===== src/rtl/bullet_pool.sv =====
// bullet_pool: pool of NUM_BULLETS player shots. Fire allocates the lowest free slot, each frame moves shots up, and a hit or leaving the top edge retires a shot. The block also draws a pixel overlay.
// Latency: fire_ack and slot state update 1 cycle after fire_req; pix_on/pix_color 1 cycle after hcount/vcount; active_mask/bx_flat/by_flat are direct register outputs.
// Backpressure: none. A shot is dropped with no ack when it cannot be accepted (cooldown running, pool full, or fire_y too close to the top). The requester holds or re-issues fire_req.
// Ports: clk/rst (async, active-high); frame_tick; fire_req/fire_x/fire_y -> fire_ack;
//        hit_valid/hit_id; hcount/vcount -> pix_on/pix_color; active_mask, bx_flat, by_flat;
//        shots_fired/shots_hit (live only when BULLET_POOL_STATS_EN is defined, otherwise 16'h0).
module bullet_pool #(
    parameter int          NUM_BULLETS  = 4,
    parameter int          HRES         = 1280,
    parameter int          VRES         = 720,
    parameter int          XW           = 11,
    parameter int          YW           = 10,
    parameter int          BULLET_W     = 4,
    parameter int          BULLET_H     = 16,
    parameter int          BULLET_SPEED = 16,
    parameter int          COOLDOWN     = 8,
    parameter logic [23:0] COLOR        = 24'hFFFFFF,
    parameter int          IDW          = (NUM_BULLETS > 1) ? $clog2(NUM_BULLETS) : 1
) (
    input  logic                      clk,
    input  logic                      rst,
    input  logic                      frame_tick,
    input  logic                      fire_req,
    input  logic [XW-1:0]             fire_x,
    input  logic [YW-1:0]             fire_y,
    output logic                      fire_ack,
    input  logic                      hit_valid,
    input  logic [IDW-1:0]            hit_id,
    input  logic [XW-1:0]             hcount,
    input  logic [YW-1:0]             vcount,
    output logic                      pix_on,
    output logic [23:0]               pix_color,
    output logic [NUM_BULLETS-1:0]    active_mask,
    output logic [NUM_BULLETS*XW-1:0] bx_flat,
    output logic [NUM_BULLETS*YW-1:0] by_flat,
    output logic [15:0]               shots_fired,
    output logic [15:0]               shots_hit
);

    localparam int CW = (COOLDOWN > 0) ? $clog2(COOLDOWN + 1) : 1;
    localparam int XE = XW + 1;
    localparam int YE = YW + 1;

    // Catch configurations that cannot address the screen or the slot pool.
    if (NUM_BULLETS < 1) begin : g_chk_num
        $error("bullet_pool: NUM_BULLETS must be >= 1");
    end
    if ((2 ** XW) < HRES || (2 ** YW) < VRES) begin : g_chk_res
        $error("bullet_pool: XW/YW too narrow for HRES/VRES");
    end
    if ((2 ** IDW) < NUM_BULLETS) begin : g_chk_idw
        $error("bullet_pool: IDW too narrow for NUM_BULLETS");
    end

    logic [NUM_BULLETS-1:0] active_q, active_d;
    logic [XW-1:0]          bx_q [NUM_BULLETS];
    logic [XW-1:0]          bx_d [NUM_BULLETS];
    logic [YW-1:0]          by_q [NUM_BULLETS];
    logic [YW-1:0]          by_d [NUM_BULLETS];
    logic [CW-1:0]          cool_q, cool_d;
    logic                   free_found;
    logic [IDW-1:0]         free_idx;
    logic                   fire_ok;
    logic                   pix_hit;

    // Lowest-index free slot. The search uses the registered mask, so a slot
    // retired by a hit in this cycle only becomes allocatable next cycle.
    always_comb begin
        free_found = 1'b0;
        free_idx   = '0;
        for (int i = NUM_BULLETS - 1; i >= 0; i--) begin
            if (!active_q[i]) begin
                free_found = 1'b1;
                free_idx   = IDW'(i);
            end
        end
    end

    assign fire_ok = fire_req && (cool_q == '0) && free_found && (fire_y >= YW'(BULLET_H));

    // Next-state: frame motion first, then a hit overrides (hit wins over
    // retirement-by-motion), then allocation writes an IDLE slot. That slot
    // was not moved by this tick, and a hit on it was ignored because it was idle.
    always_comb begin
        active_d = active_q;
        bx_d     = bx_q;
        by_d     = by_q;
        for (int i = 0; i < NUM_BULLETS; i++) begin
            if (frame_tick && active_q[i]) begin
                if (by_q[i] < YW'(BULLET_SPEED)) begin
                    active_d[i] = 1'b0;
                end else begin
                    by_d[i] = by_q[i] - YW'(BULLET_SPEED);
                end
            end
            if (hit_valid && (hit_id == IDW'(i))) begin
                active_d[i] = 1'b0;
            end
            if (fire_ok && (free_idx == IDW'(i))) begin
                active_d[i] = 1'b1;
                bx_d[i]     = fire_x;
                by_d[i]     = fire_y - YW'(BULLET_H);
            end
        end
    end

    // Cooldown: a load on accept takes priority over the per-frame decrement.
    always_comb begin
        cool_d = cool_q;
        if (fire_ok) begin
            cool_d = CW'(COOLDOWN);
        end else if (frame_tick && (cool_q != '0)) begin
            cool_d = cool_q - CW'(1);
        end
    end

    // Output logic: pixel coverage. Compares are one bit wider than the
    // coordinates so that a bullet near the right or bottom edge cannot wrap.
    always_comb begin
        pix_hit = 1'b0;
        for (int i = 0; i < NUM_BULLETS; i++) begin
            if (active_q[i]
                && ({1'b0, hcount} >= {1'b0, bx_q[i]})
                && ({1'b0, hcount} <  ({1'b0, bx_q[i]} + XE'(BULLET_W)))
                && ({1'b0, vcount} >= {1'b0, by_q[i]})
                && ({1'b0, vcount} <  ({1'b0, by_q[i]} + YE'(BULLET_H)))) begin
                pix_hit = 1'b1;
            end
        end
    end

    // State register.
    always_ff @(posedge clk or posedge rst) begin
        if (rst) begin
            active_q  <= '0;
            for (int i = 0; i < NUM_BULLETS; i++) begin
                bx_q[i] <= '0;
                by_q[i] <= '0;
            end
            cool_q    <= '0;
            fire_ack  <= 1'b0;
            pix_on    <= 1'b0;
            pix_color <= '0;
        end else begin
            active_q  <= active_d;
            bx_q      <= bx_d;
            by_q      <= by_d;
            cool_q    <= cool_d;
            fire_ack  <= fire_ok;
            pix_on    <= pix_hit;
            pix_color <= pix_hit ? COLOR : 24'h0;
        end
    end

    assign active_mask = active_q;

    for (genvar g = 0; g < NUM_BULLETS; g++) begin : g_flat
        assign bx_flat[g*XW +: XW] = bx_q[g];
        assign by_flat[g*YW +: YW] = by_q[g];
    end

`ifdef BULLET_POOL_STATS_EN
    logic        hit_real;
    logic [15:0] fired_q, hitcnt_q;

    // Only hits that actually retire a live slot are counted.
    always_comb begin
        hit_real = 1'b0;
        for (int i = 0; i < NUM_BULLETS; i++) begin
            if (hit_valid && (hit_id == IDW'(i)) && active_q[i]) begin
                hit_real = 1'b1;
            end
        end
    end

    always_ff @(posedge clk or posedge rst) begin
        if (rst) begin
            fired_q  <= '0;
            hitcnt_q <= '0;
        end else begin
            if (fire_ok && (fired_q != 16'hFFFF)) begin
                fired_q <= fired_q + 16'd1;
            end
            if (hit_real && (hitcnt_q != 16'hFFFF)) begin
                hitcnt_q <= hitcnt_q + 16'd1;
            end
        end
    end

    assign shots_fired = fired_q;
    assign shots_hit   = hitcnt_q;
`else
    assign shots_fired = 16'h0;
    assign shots_hit   = 16'h0;
`endif

endmodule


===== config.mk =====
export PLATFORM = ihp-sg13g2
export DESIGN_NAME = bullet_pool
export DESIGN_NICKNAME = d
export VERILOG_FILES = /design/src/rtl/bullet_pool.sv
export SDC_FILE = /design/constraint.sdc
export NUM_CORES = 1
export LEC_CHECK = 0
export ABC_CLOCK_PERIOD_IN_PS = 4290
export BUFFER_PORTS_ARGS = -buffer_cell sg13g2_buf_2
export CAP_MARGIN = 20
export CORE_UTILIZATION = 45
export CTS_CLUSTER_SIZE = 6
export DETAILED_ROUTE_END_ITERATION = 7
export GPL_TIMING_DRIVEN = 0
export PLACE_DENSITY = 0.67
export SYNTH_ARGS = -nofsm -noshare
export SYNTH_HDL_FRONTEND = slang
export SYNTH_SLANG_ARGS = --single-unit

===== constraint.sdc =====
create_clock -name clk -period 4.29 [get_ports clk]
set_input_delay 0.2145 -clock clk [delete_from_list [all_inputs] [get_ports clk]]
set_output_delay 0.2145 -clock clk [all_outputs]
set_load 0.05 [all_outputs]

# == Word-level counts from Yosys, hierarchy flattened ==
# Index checks and enable logic that the tools add are counted.
# totals
elab_cells,161
input_bits,49
out_inout_bits,146
ff_bits,118
# classes
n_lt_le_gt_ge,21
reduce_logical,57
n_eq_ne,10
n_addsub,14
n_mux,43
# ops
operator,n
two-way mux 10 bit,12
subtractor 10 x 5 -> 10 bit (second input constant),5
adder 11 x 3 -> 12 bit (second input constant),4
less-than comparator 11 x 12 -> 1 bit,4
adder 10 x 5 -> 11 bit (second input constant),4
greater-or-equal comparator 11 bit,4
less-than comparator 10 x 11 -> 1 bit,4
greater-or-equal comparator 10 bit,4
less-than comparator 10 x 5 -> 1 bit (second input constant),4
logical AND 1 bit,32
two-way mux 1 bit,24
two-way mux 24 bit,1
nonzero test 3 bit,8
AND reduction 2 bit,8
greater-or-equal comparator 10 x 5 -> 1 bit (second input constant),1
nonzero test 2 bit,5
equality test 2 bit (second input constant),4
two-way mux 2 bit,4
two-way mux 4 bit,2
!= test 2 x 1 -> 1 bit (second input constant),4
equality test 2 x 1 -> 1 bit (second input constant),2
zero test 2 bit,2
zero test 4 bit,1
nonzero test 4 bit,1
subtractor 4 x 1 -> 4 bit (second input constant),1

# == Longest topological paths before layout ==
# Gate-level depths: netlist (run 1).
# logic_depth
depth_word,10
depth_mapped,13
mapped_depth_nobuf,10

# == Worst setup path before layout (run 1) ==
# Ideal clock, no wire load.
# synth_timing
kind,register -> register
startpoint,"reg bx_q, in the netlist bx_flat[2]"
endpoint,reg pix_color[22]
path_buffers,3
arrival_time_ns,1.678
path_slack_ns,2.488
stages_incl_launch_ff,14
path_cell_list,dfrbpq_1 -> buf_2 -> and4_1 -> buf_2 -> and2_1 -> buf_2 -> mux2_1 -> a22oi_1 -> o21ai_1 -> a221oi_1 -> a221oi_1 -> o21ai_1 -> nor4_1 -> or4_1
# synth_via
elab_chain_cells,10
word_cells_on_any_way,12
# synth_rtl
element,line,source
start: declaration,56,logic [XW-1:0] bx_q [NUM_BULLETS];
start signal: indexed assignment,137,bx_q[i] <= '0;
start signal: assignment,146,bx_q <= bx_d;
adder 11 x 3 -> 12 bit / greater-or-equal comparator 11 bit (equally long branches),"124, 123",
less-than comparator 11 x 12 -> 1 bit / logical AND 1 bit (equally long branches),"124, 123",
logical AND 1 bit (*),124,"&& ({1'b0, hcount} < ({1'b0, bx_q[i]} + XE'(BULLET_W)))"
logical AND 1 bit (*),125,"&& ({1'b0, vcount} >= {1'b0, by_q[i]})"
logical AND 1 bit (*),126,"&& ({1'b0, vcount} < ({1'b0, by_q[i]} + YE'(BULLET_H)))) begin"
two-way mux 1 bit (*) (4 in series),122,if (active_q[i]
named net pix_hit,64,logic pix_hit;
two-way mux 24 bit (*),151,pix_color <= pix_hit ? COLOR : 24'h0;
end signal: assignment,151,
end: declaration,32,"output logic [23:0] pix_color,"
# The timed path passes the listed nets; every way through them passes the cells marked *.
# A chain may end at the register's enable or synchronous reset.

# == Final worst setup path (run 1) ==
# layout_timing
startpoint,reg cool_q[3]
endpoint,"reg bx_q, in the netlist bx_flat[33]"
# layout_via
elab_chain_cells,5
# layout_rtl
element,line,source
start: declaration,60,"logic [CW-1:0] cool_q, cool_d;"
start signal: assignment,148,cool_q <= cool_d;
zero test 4 bit,79,assign fire_ok = fire_req && (cool_q == '0) && free_found && (fire_y >= YW'(BULLET_H));
logical AND 1 bit (3 in series),79,
named net fire_ok,63,logic fire_ok;
logical AND 1 bit,99,if (fire_ok && (free_idx == IDW'(i))) begin
# The timed path passes the listed nets, and every way through them passes these cells.

==> metrics.md, run 1 <==
| Metric | Value |
|---|---|
| Hold endpoint | bx_flat[21]$_DFFE_PP0P_ |
| Synth area leader | dfrbpq_1 |
| Synth Warn # | 1 |
| Metal2 usage | 0.314 |
| Initial core utilization | 0.456 |
| Final min period | 2.20 ns |
| Drt drc | 0 |
| Fin crit share | 0.512 |
| Port bufs | 149 |
| Ranking of synthesized cells by area | dfrbpq_1 32%, o21ai_1 9.9%, nand2_1 6.3%, buf_1 5.8%, mux2_1 5.1% |
| CP Capture Type | flip-flop |
| Failing checks | fanout limit |
| Gate power share | 0.459 |
| Placed Cells | about 1400 |
| HP Class | primary input to flip-flop |
| Clock Latency Late Sink | approximately 0.30 ns |
| Vias in the first global route | between 8000 and 9000 |
| Leakage power | between 0.9 and 1 uW |
| Nets | about 1500 |
| Sw frac | 0.395 |
| Global route overflow | 0 |
| Setup Fix Bufs, Post-CTS | 0 |
| Max VDD drop | between 8000 and 9000 uV |
| Starting DRT DRC Count | 762 |
| Die Area | 46000 sq um |
| Synthesized area per cell | about 13 sq um |
| Fin. Hold Viols | 0 |
| Worst R2R End | bx_flat[33]$_DFFE_PP0P_ |
| Power share of the clock group | 0.175 |
| Hold-fix buffers at CTS | 0 |
| Clock transition at path regs | 0.03 ns |
| Avg Vias per Cell | about 6.4 |
| Share of layout cells above drive strength 1 | 0.149 |
| Filler cell count | 1960 |
| Wire length per cell | between 20 and 30 um |
| Ports | between 150 and 200 |
| RSZ-0062 raised after global routing | false |
| CP arrival | around 2.4 ns |
| Net Switching | 1890 uW |
| Post-detail-place hpwl | 35100 um |
| Seq cells post-synth | 94 |
| Slew Viols, Final | 0 |
| Post-CTS sizing | 0 |
| Total Neg Setup Slack | 0 ns |
| Power Dens Cells | around 280 nW/um^2 |
| Seq/Total Area, Yosys | 0.317 |
| CP max FO | 8 |
| Metal4 GRT Util | 0.00202 |
| TritonCTS Buffers | 17 |
| Num rows | between 40 and 50 |
| Synth-to-layout area growth | 20.1% |
| Number of antenna-violating nets in the routed design | 0 |
| Pin count of the biggest net entering global routing | 17 |
| Final setup violation count | 0 |
| Dominant synthesized flop cell | dfrbpq_1 |
| Root buffer cell | buf_8 |
| CTS tree | done |
| Max-fanout violation count | 1 |
| # clock sinks | 94 |
| Cells on worst reg2reg path | 10 |
| Total Wirelength | roughly 43000 um |
| GRT Util Overall | 0.122 |
| Well tap count | 0 |
| Initial antenna violation count | 0 |
| Cell-internal power | just under 3000 uW |
| Global-route wire length before repair | about 63000 um |
| FF+latch area | between 4000 and 5000 sq um |
| Clk_skew | 0.00440 ns |
| Synth Cell Area | between 10000 and 15000 sq um |
| Outcome | finished, violations left |
| R2R setup slack | 2.09 ns |
| Setup Crit Path Kind | flip-flop to flip-flop |
| CP required | 4.47 ns |
| Hold Startpoint | fire_x[10] |
| Routing usage on Metal3 | 0.187 |
| Maxcap violations | 0 |
| Die Wd | 215 um |
| H-tree levels | 4 |
| Placer Congestion | between 0.5 and 0.6 |
| Startpoint class of the critical path | flip-flop |
| DRT Pass-1 Iters | 5 |
| Synth Instances | ~1200 |
| Final non-filler cell total | 1431 |
| Antenna cells | 0 |
| Sequential share of power | 0.366 |
| Core ar. | between 30000 and 40000 sq um |
| R2r startpoint | cool_q[3]$_DFFE_PP0P_ |
| Post-synth top area share | 0.317 |
| Slew HR | 0.846 |
| Max Freq | 455 MHz |
| Die H | 215 um |
| Hold Path Depth | 3 |
| Clock Path Buffers | 2 |
| GRT busiest layer | Metal2 |
| Area of the multi-input gates | 8280 sq um |
| Worst-Margin Slew | between 0.3 and 0.4 ns |
| Via Count | between 9000 and 10000 |
| Count of cell types in the netlist | 39 |
[through the flow]
step	total power, uW	util	area [sq um]	hold slack (ns)	setup slack, ns
2_1_floorplan	3290	-	14700	0.268	2.25
3_3_place_gp	3860	0.506	16100	0.281	1.50
3_5_place_dp	3940	0.524	16700	0.289	1.83
4_1_cts	4790	0.548	17400	0.0825	2.11
5_1_grt	5040	0.548	17400	0.0872	1.95
6_report	4790	0.548	17400	0.105	2.09
[cell families after synthesis]
family / after synthesis / synth area share
other: 1 / 0.000500
XOR/XNOR: 26 / 0.0260
multiplexers: 41 / 0.0513
buffers and inverters: 216 / 0.111
flip-flops: 94 / 0.317
AO/OA/AOI/OAI: 319 / 0.220
AND/OR/NAND/NOR: 455 / 0.274
[power groups by stage]
stage,logic [uW],registers [uW],clock network [uW]
floorplan,1110,2180,0
global placement,2100,1760,0
detailed placement,2180,1760,0
CTS,2190,1750,853
global route,2370,1780,887
finish,2200,1750,839
[metal layers]
metal	wire (um)	vias to the layer above
Metal5	10	-
Metal1	-	4525
Metal4	2290	4
Metal3	18300	391
Metal2	22200	4181
[flip-flops by register name, indices dropped and copies added, names as in the netlist]
signal and cells:
bx_flat 44, by_flat 40, fire_ack 1, pix_color 1, cool_q 4, active_mask 4
[cell usage in the layout (no fill, tap or decap), types with 37 or more instances in the layout]
| master | n |
|---|---|
| o21ai_1 | 158 |
| inv_1 | 64 |
| nand2b_1 | 43 |
| nand2_1 | 125 |
| mux2_1 | 41 |
| buf_2 | 175 |
| buf_1 | 196 |
| a21oi_1 | 81 |
| nand3_1 | 37 |
| dfrbpq_1 | 94 |
| nor2_1 | 81 |
[worst max-delay path by stage]
| stage | to | startpoint | slack (ns) | cells past startpoint |
|---|---|---|---|---|
| final | bx_flat[33]$_DFFE_PP0P_ | cool_q[3]$_DFFE_PP0P_ | 2.09 | 10 |
| after floorplan | active_mask[0]$_DFFE_PP0P_ | rst | 2.25 | 1 |
| after global placement | bx_flat[8]$_DFFE_PP0P_ | rst | 1.50 | 2 |
| after detailed placement | bx_flat[33]$_DFFE_PP0P_ | fire_y[4] | 1.83 | 14 |
| after global routing | bx_flat[33]$_DFFE_PP0P_ | cool_q[1]$_DFFE_PP0P_ | 1.95 | 10 |
| after CTS | bx_flat[33]$_DFFE_PP0P_ | cool_q[1]$_DFFE_PP0P_ | 2.11 | 10 |
[cells in the mapped netlist, types with 22 or more instances]
cell / number
inv_1: 62
nand2b_1: 43
buf_1: 116
a221oi_1: 32
nor2_1: 81
nor2b_1: 35
mux2_1: 41
a21oi_1: 81
buf_2: 26
nor3_1: 35
o21ai_1: 158
dfrbpq_1: 94
xnor2_1: 22
nand2_1: 125
a22oi_1: 29
nand3_1: 37
[critical path, stage by stage (launching register included)]
cell and delay (ns):
dfrbpq_1 0.19, nor3_1 0.15, nand4_1 0.14, buf_4 0.12, nor2b_1 0.20, and4_1 0.22
buf_4 0.11, buf_1 0.21, buf_4 0.19, buf_1 0.31, mux2_1 0.24
[cell type report]
type,instances,share of cell area
multi-input combinational,841,0.475
timing repair buffer,229,0.111
buffer,152,0.0719
clock inverter,2,0.000625
tie,32,0.0133
sequential,94,0.264
inverter,64,0.0208
clock buffer,17,0.0430
(Power assumes the default switching activity.)
==> run 2, diff against run 1 <==
--- a/config.mk
+++ b/config.mk
@@ -5,14 +5,14 @@
 export SDC_FILE = /design/constraint.sdc
 export NUM_CORES = 1
 export LEC_CHECK = 0
-export ABC_CLOCK_PERIOD_IN_PS = 4290
+export ABC_CLOCK_PERIOD_IN_PS = 2000
 export BUFFER_PORTS_ARGS = -buffer_cell sg13g2_buf_2
 export CAP_MARGIN = 20
 export CORE_UTILIZATION = 45
 export CTS_CLUSTER_SIZE = 6
 export DETAILED_ROUTE_END_ITERATION = 7
 export GPL_TIMING_DRIVEN = 0
-export PLACE_DENSITY = 0.67
+export PLACE_DENSITY = 0.69
 export SYNTH_ARGS = -nofsm -noshare
 export SYNTH_HDL_FRONTEND = slang
 export SYNTH_SLANG_ARGS = --single-unit
==> constraint.sdc (replaced) <==
create_clock -name clk -period 2 [get_ports clk]
set_input_delay 0.1 -clock clk [delete_from_list [all_inputs] [get_ports clk]]
set_output_delay 0.1 -clock clk [all_outputs]
set_load 0.05 [all_outputs]
==> metrics.md, run 2 (synthesis results as in run 1) <==
| Metric | Value |
|---|---|
| Num rows | 47 |
| Ports | around 200 |
| Number of antenna-violating nets in the routed design | 0 |
| Final non-filler cell total | 1447 |
| Peak per-stage delay on the critical path | 0.19 ns |
| Crit path max-delay cell type | dfrbpq_1 |
| Leakage power | ~0.97 uW |
| RSZ-0062 raised after global routing | true |
| H-tree levels | 4 |
| Max-fanout violation count | 1 |
| Antenna cells | 0 |
| Die H | about 210 um |
| Port bufs | 149 |
| Hold Path Depth | 2 |
| Max VDD drop | about 6400 uV |
| R2r startpoint | by_flat[14]$_DFFE_PP0P_ |
| HP Class | primary input to flip-flop |
| Clk_skew | 0.00754 ns |
| Hold endpoint | by_flat[31]$_DFFE_PP0P_ |
| Clock Path Buffers | 2 |
| CP required | between 2 and 2.5 ns |
| Post-detail-place hpwl | approximately 35000 um |
| Wire length per cell | 29.2 um |
| Slew Viols, Final | 0 |
| Clock transition at path regs | 0.03 ns |
| GRT Util Overall | 0.121 |
| Placed Cells | 1413 |
| Metal4 Routed Length | between 2000 and 2500 um |
| Final core occ | 0.558 |
| Clock Latency Late Sink | around 0.30 ns |
| Core ar. | about 32000 sq um |
| Die Wd | between 200 and 250 um |
| Outcome | finished, violations left |
| Most frequent cells in the layout | 186 x buf_1, 184 x buf_2, 158 x o21ai_1 |
| TritonCTS Buffers | 17 |
| CP arrival | ~2.1 ns |
| Worst-Margin Slew | approximately 0.37 ns |
| Vias in the first global route | 8663 |
| Worst R2R End | pix_color[22]$_DFF_PP0_ |
| Critical-path cell list | buf_4, buf_1, nor2b_1, nand3b_1, a221oi_1, nor2_1, nand3_1, buf_4, a22oi_1, o21ai_1, a221oi_1, nor4_2, or4_1 |
| Cells on worst reg2reg path | 13 |
| Global route overflow | 0 |
| Placer Congestion | between 0.5 and 0.6 |
| Nets | about 1500 |
| Via Count | between 9000 and 10000 |
| Final setup violation count | 0 |
| Max Freq | about 520 MHz |
| Hold Startpoint | fire_y[1] |
| Starting DRT DRC Count | 642 |
| DR WL Metal3 | ~19000 um |
| Highest routed layer | Metal4 |
| Global-route wire length before repair | 62900 um |
| Well tap count | 0 |
| Area of the multi-input gates | between 8000 and 9000 sq um |
| Share of layout cells above drive strength 1 | 0.158 |
| Drt drc | 0 |
| CP max FO | 8 |
| CP Capture Type | flip-flop |
| CTS tree | done |
| DRT Pass-1 Iters | 4 |
| R2R setup slack | roughly 0.077 ns |
| Total Wirelength | ~42000 um |
| Die Area | around 46000 sq um |
| Initial antenna violation count | 0 |
| FF+latch area | between 4000 and 5000 sq um |
| Max reg flops | between 40 and 50 |
| Fin. Hold Viols | 0 |
| Failing checks | fanout limit |
| Final min period | between 1.5 and 2 ns |
| # clock sinks | 94 |
| Most common cell after layout, fill and taps aside | buf_1 |
| Maxcap violations | 0 |
| Setup Crit Path Kind | flip-flop to flip-flop |
| Synth-to-layout area growth | 22.2% |
| Avg Vias per Cell | 6.30 |
| Root buffer cell | buf_8 |
| Initial core utilization | 0.456 |
| Power Dens Cells | roughly 580 nW/um^2 |
| Startpoint class of the critical path | flip-flop |
| Pin count of the biggest net entering global routing | 17 |
| Filler cell count | between 1500 and 2000 |
| Slew HR | 0.851 |
| Fin crit share | 0.962 |
| Metal2 wire length | 21200 um |
## run 2: worst max-delay path by stage
stage	from	endpoint	slack, ns	cells after the start
6_report	by_flat[14]$_DFFE_PP0P_	pix_color[22]$_DFF_PP0_	0.08	13
4_1_cts	bx_flat[3]$_DFFE_PP0P_	pix_color[22]$_DFF_PP0_	0.02	14
3_5_place_dp	fire_y[4]	bx_flat[33]$_DFFE_PP0P_	-0.35	14
5_1_grt	bx_flat[3]$_DFFE_PP0P_	pix_color[22]$_DFF_PP0_	-0.06	13
3_3_place_gp	rst	bx_flat[21]$_DFFE_PP0P_	-0.70	2
2_1_floorplan	rst	active_mask[0]$_DFFE_PP0P_	0.07	1
## run 2: layer usage
| metal | GRT usage | up-vias |
|---|---|---|
| Metal2 | 0.299 | 4210 |
| Metal4 | 0.00692 | 0 |
| Metal1 | - | 4561 |
| Metal3 | 0.189 | 345 |
| Metal5 | 0 | - |
## run 2: critical path: cells and delay by family (launching register included)
kind / cells / cell delay (ns)
buffers and inverters: 3 / 0.36
AO/OA/AOI/OAI: 4 / 0.49
AND/OR/NAND/NOR: 6 / 0.76
flip-flops: 1 / 0.19
## run 2: final cells by class
class | count | share of cell area
Multi-Input combinational cell | 841 | 0.468
Sequential cell | 94 | 0.260
Timing Repair Buffer | 246 | 0.125
Buffer | 151 | 0.0702
Clock buffer | 17 | 0.0423
Inverter | 64 | 0.0205
Tie cell | 32 | 0.0131
Clock inverter | 2 | 0.000614
## run 2: power breakdown
group          total [uW]  internal (uW)  switching [uW]
sequential           3750           3410             342
combinational        4750           1650            3100
clock                1800           1200             600
total               10300           6260            4040
## run 2: timing repair
item | CTS | global route
hold buffers | 15 | 0
setup endpoints to repair | 25 | 18
setup buffers | 0 | 1
gates resized for setup | 7 | 9
pin swaps | 2 | 7
endpoints found under the hold margin | 45 | 0
## run 2: per-stage QoR
step / total power, uW / hold slack (ns) / area, sq um / setup TNS (ns) / setup slack, ns
after floorplan: 7070 / 0.196 / 14700 / 0 / 0.0706
after global placement: 8270 / 0.278 / 16100 / -61.33 / -0.698
after detailed placement: 8430 / 0.283 / 16700 / -5.80 / -0.355
after CTS: 10300 / 0.00892 / 17700 / 0 / 0.0190
after global routing: 10800 / 0.0103 / 17700 / -0.0631 / -0.0631
final: 10300 / 0.0211 / 17700 / 0 / 0.0766
==> run 3, diff against run 2 <==
--- a/config.mk
+++ b/config.mk
@@ -8,6 +8,7 @@
 export ABC_CLOCK_PERIOD_IN_PS = 2000
 export BUFFER_PORTS_ARGS = -buffer_cell sg13g2_buf_2
 export CAP_MARGIN = 20
+export CORE_ASPECT_RATIO = 1.1
 export CORE_UTILIZATION = 45
 export CTS_CLUSTER_SIZE = 6
 export DETAILED_ROUTE_END_ITERATION = 7
==> metrics.md, run 3 (synthesis results as in run 1) <==
| Metric | Value |
|---|---|
| Area of the multi-input gates | between 8000 and 9000 sq um |
| Most common cell after layout, fill and taps aside | buf_1 |
| GRT Util Overall | 0.122 |
| H-tree levels | 4 |
| Clock transition at path regs | 0.03 ns |
| Cell-internal power | between 6000 and 7000 uW |
| Die Area | 46100 sq um |
| Core ar. | approximately 32000 sq um |
| Clock Path Buffers | 2 |
| Slew HR | 0.863 |
| HP Class | primary input to flip-flop |
| Via Count | 9241 |
| Net Switching | approximately 4100 uW |
| Antenna cells | 0 |
| Startpoint class of the critical path | flip-flop |
| Avg Vias per Cell | roughly 6.4 |
| Post-route setup slack | -0.00671 ns |
| Max VDD drop | around 11000 uV |
| Final core occ | 0.561 |
| FF+latch area | between 4000 and 5000 sq um |
| Root buffer cell | buf_8 |
| Total power draw | just over 10000 uW |
| Vias in the first global route | a little under 9000 |
| CP required | 2.18 ns |
| DRT Pass-1 Iters | 4 |
| Final setup violation count | 1 |
| Final min period | ~2 ns |
| Max-fanout violation count | 1 |
| Well tap count | 0 |
| Global-route wire length before repair | between 60000 and 70000 um |
| Outcome | finished, violations left |
| Drt drc | 0 |
| Ports | roughly 200 |
| Post-detail-place hpwl | between 30000 and 40000 um |
| CP arrival | around 2.2 ns |
| Num rows | 49 |
| Most frequent cells in the layout | 186 x buf_1, 185 x buf_2, 158 x o21ai_1 |
| Clk_skew | 0.00449 ns |
| Max reg flops | 44 |
| Port bufs | between 100 and 150 |
| Synth-to-layout area growth | 22.4% |
| DR WL Metal3 | roughly 18000 um |
| CP Capture Type | flip-flop |
| Filler cell count | 1847 |
| Wire length per cell | about 29 um |
| Die Wd | about 210 um |
| Sequential share of power | 0.363 |
| Number of antenna-violating nets in the routed design | 0 |
| Final instance area | 17800 sq um |
| Nets | around 1500 |
| Sw frac | 0.395 |
| CP max FO | 8 |
| Power share of the clock group | 0.175 |
| Clock Latency Late Sink | around 0.31 ns |
| Initial antenna violation count | 0 |
| Metal2 wire length | between 20000 and 25000 um |
| Post-DP Area | between 15000 and 20000 sq um |
| Pin count of the biggest net entering global routing | 17 |
| Fin. Hold Viols | 0 |
| RSZ-0062 raised after global routing | true |
| Gate power share | 0.462 |
| Maxcap violations | 0 |
| Initial core utilization | 0.458 |
| Total Wirelength | about 43000 um |
| Metal4 Routed Length | approximately 2400 um |
| # clock sinks | 94 |
| TritonCTS Buffers | 17 |
| Max Freq | 498 MHz |
| Setup Crit Path Kind | flip-flop to flip-flop |
| Failing checks | fanout limit, setup timing |
| Starting DRT DRC Count | 579 |
| Placer Congestion | between 0.5 and 0.6 |
| Power Dens Cells | ~580 nW/um^2 |
| Fin crit share | 1.00 |
| Worst-Margin Slew | between 0.3 and 0.4 ns |
| Die H | between 200 and 250 um |
| Share of layout cells above drive strength 1 | 0.161 |
| Global route overflow | 0 |
| Slew Viols, Final | 0 |
| CTS tree | done |
| Leakage power | 0.960 uW |
run 3: cell types whose count changed in the layout (fill, tap and decap cells not counted):
cell and change:
nor4_1 -3, nor4_2 +3, and4_1 -1, and4_2 +1, buf_2 +1, buf_4 -1
nor2b_1 -1, nor2b_2 +1
run 3: critical path, stage by stage, from the launching register on:
cell	delay, ns
dfrbpq_1	0.18
buf_2	0.08
buf_1	0.16
and4_2	0.28
and3_2	0.19
and2_1	0.11
o21ai_1	0.07
o21ai_1	0.07
nand3_1	0.11
a22oi_1	0.11
o21ai_1	0.15
nor4_2	0.23
or4_1	0.15
run 3: path summary, 6_finish.rpt:
check	startpoint	endpoint	slack (ns)	depth (start not counted)
max in group asynchronous	rst	by_flat[0]$_DFFE_PP0P_	0.99	6
hold reg to reg	cool_q[0]$_DFFE_PP0P_	cool_q[0]$_DFFE_PP0P_	0.31	2
min in group asynchronous	rst	bx_flat[7]$_DFFE_PP0P_	0.37	4
setup reg to reg	bx_flat[13]$_DFFE_PP0P_	pix_color[22]$_DFF_PP0_	-0.007	12
setup / recovery	bx_flat[13]$_DFFE_PP0P_	pix_color[22]$_DFF_PP0_	-0.007	12
hold / removal	fire_y[3]	by_flat[23]$_DFFE_PP0P_	0.02	3
run 3: repair_timing:
item / in CTS / in global routing
hold buffers: 15 / 0
gates resized for setup: 4 / 17
pin swaps: 3 / 3
endpoints found under the setup margin: 17 / 38
setup buffers: 2 / 0
endpoints found under the hold margin: 42 / 0
run 3: area by class of cell:
| class | count | area share |
|---|---|---|
| Sequential cell | 94 | 0.259 |
| Inverter | 64 | 0.0204 |
| Tie cell | 32 | 0.0131 |
| Timing Repair Buffer | 247 | 0.125 |
| Clock inverter | 2 | 0.000613 |
| Multi-Input combinational cell | 841 | 0.470 |
| Clock buffer | 17 | 0.0422 |
| Buffer | 150 | 0.0696 |
run 3: routing by layer:
| metal | track usage | share of wire | vias up |
|---|---|---|---|
| Metal2 | 0.309 | 0.51 | 4284 |
| Metal1 | - | - | 4567 |
| Metal4 | 0.00319 | 0.056 | 0 |
| Metal3 | 0.187 | 0.43 | 390 |
| Metal5 | 0 | 0 | - |
run 3: per-stage QoR:
stage	setup slack, ns	cells	setup TNS, ns	hold WS, ns
4_1_cts	0.00520	1448	0	0.00321
2_1_floorplan	0.0706	1183	0	0.196
6_report	-0.00671	1447	-0.00671	0.0182
5_1_grt	-0.122	1447	-0.122	0.0232
3_3_place_gp	-0.775	1332	-69.53	0.283
3_5_place_dp	-0.349	1413	-6.81	0.288
run 3: power groups by stage:
| stage | combinational [uW] | sequential, uW | clock [uW] |
|---|---|---|---|
| 2_1_floorplan | 2390 | 4670 | 0 |
| 3_3_place_gp | 4510 | 3770 | 0 |
| 3_5_place_dp | 4670 | 3770 | 0 |
| 4_1_cts | 4720 | 3750 | 1830 |
| 5_1_grt | 5150 | 3810 | 1900 |
| 6_report | 4780 | 3750 | 1810 |
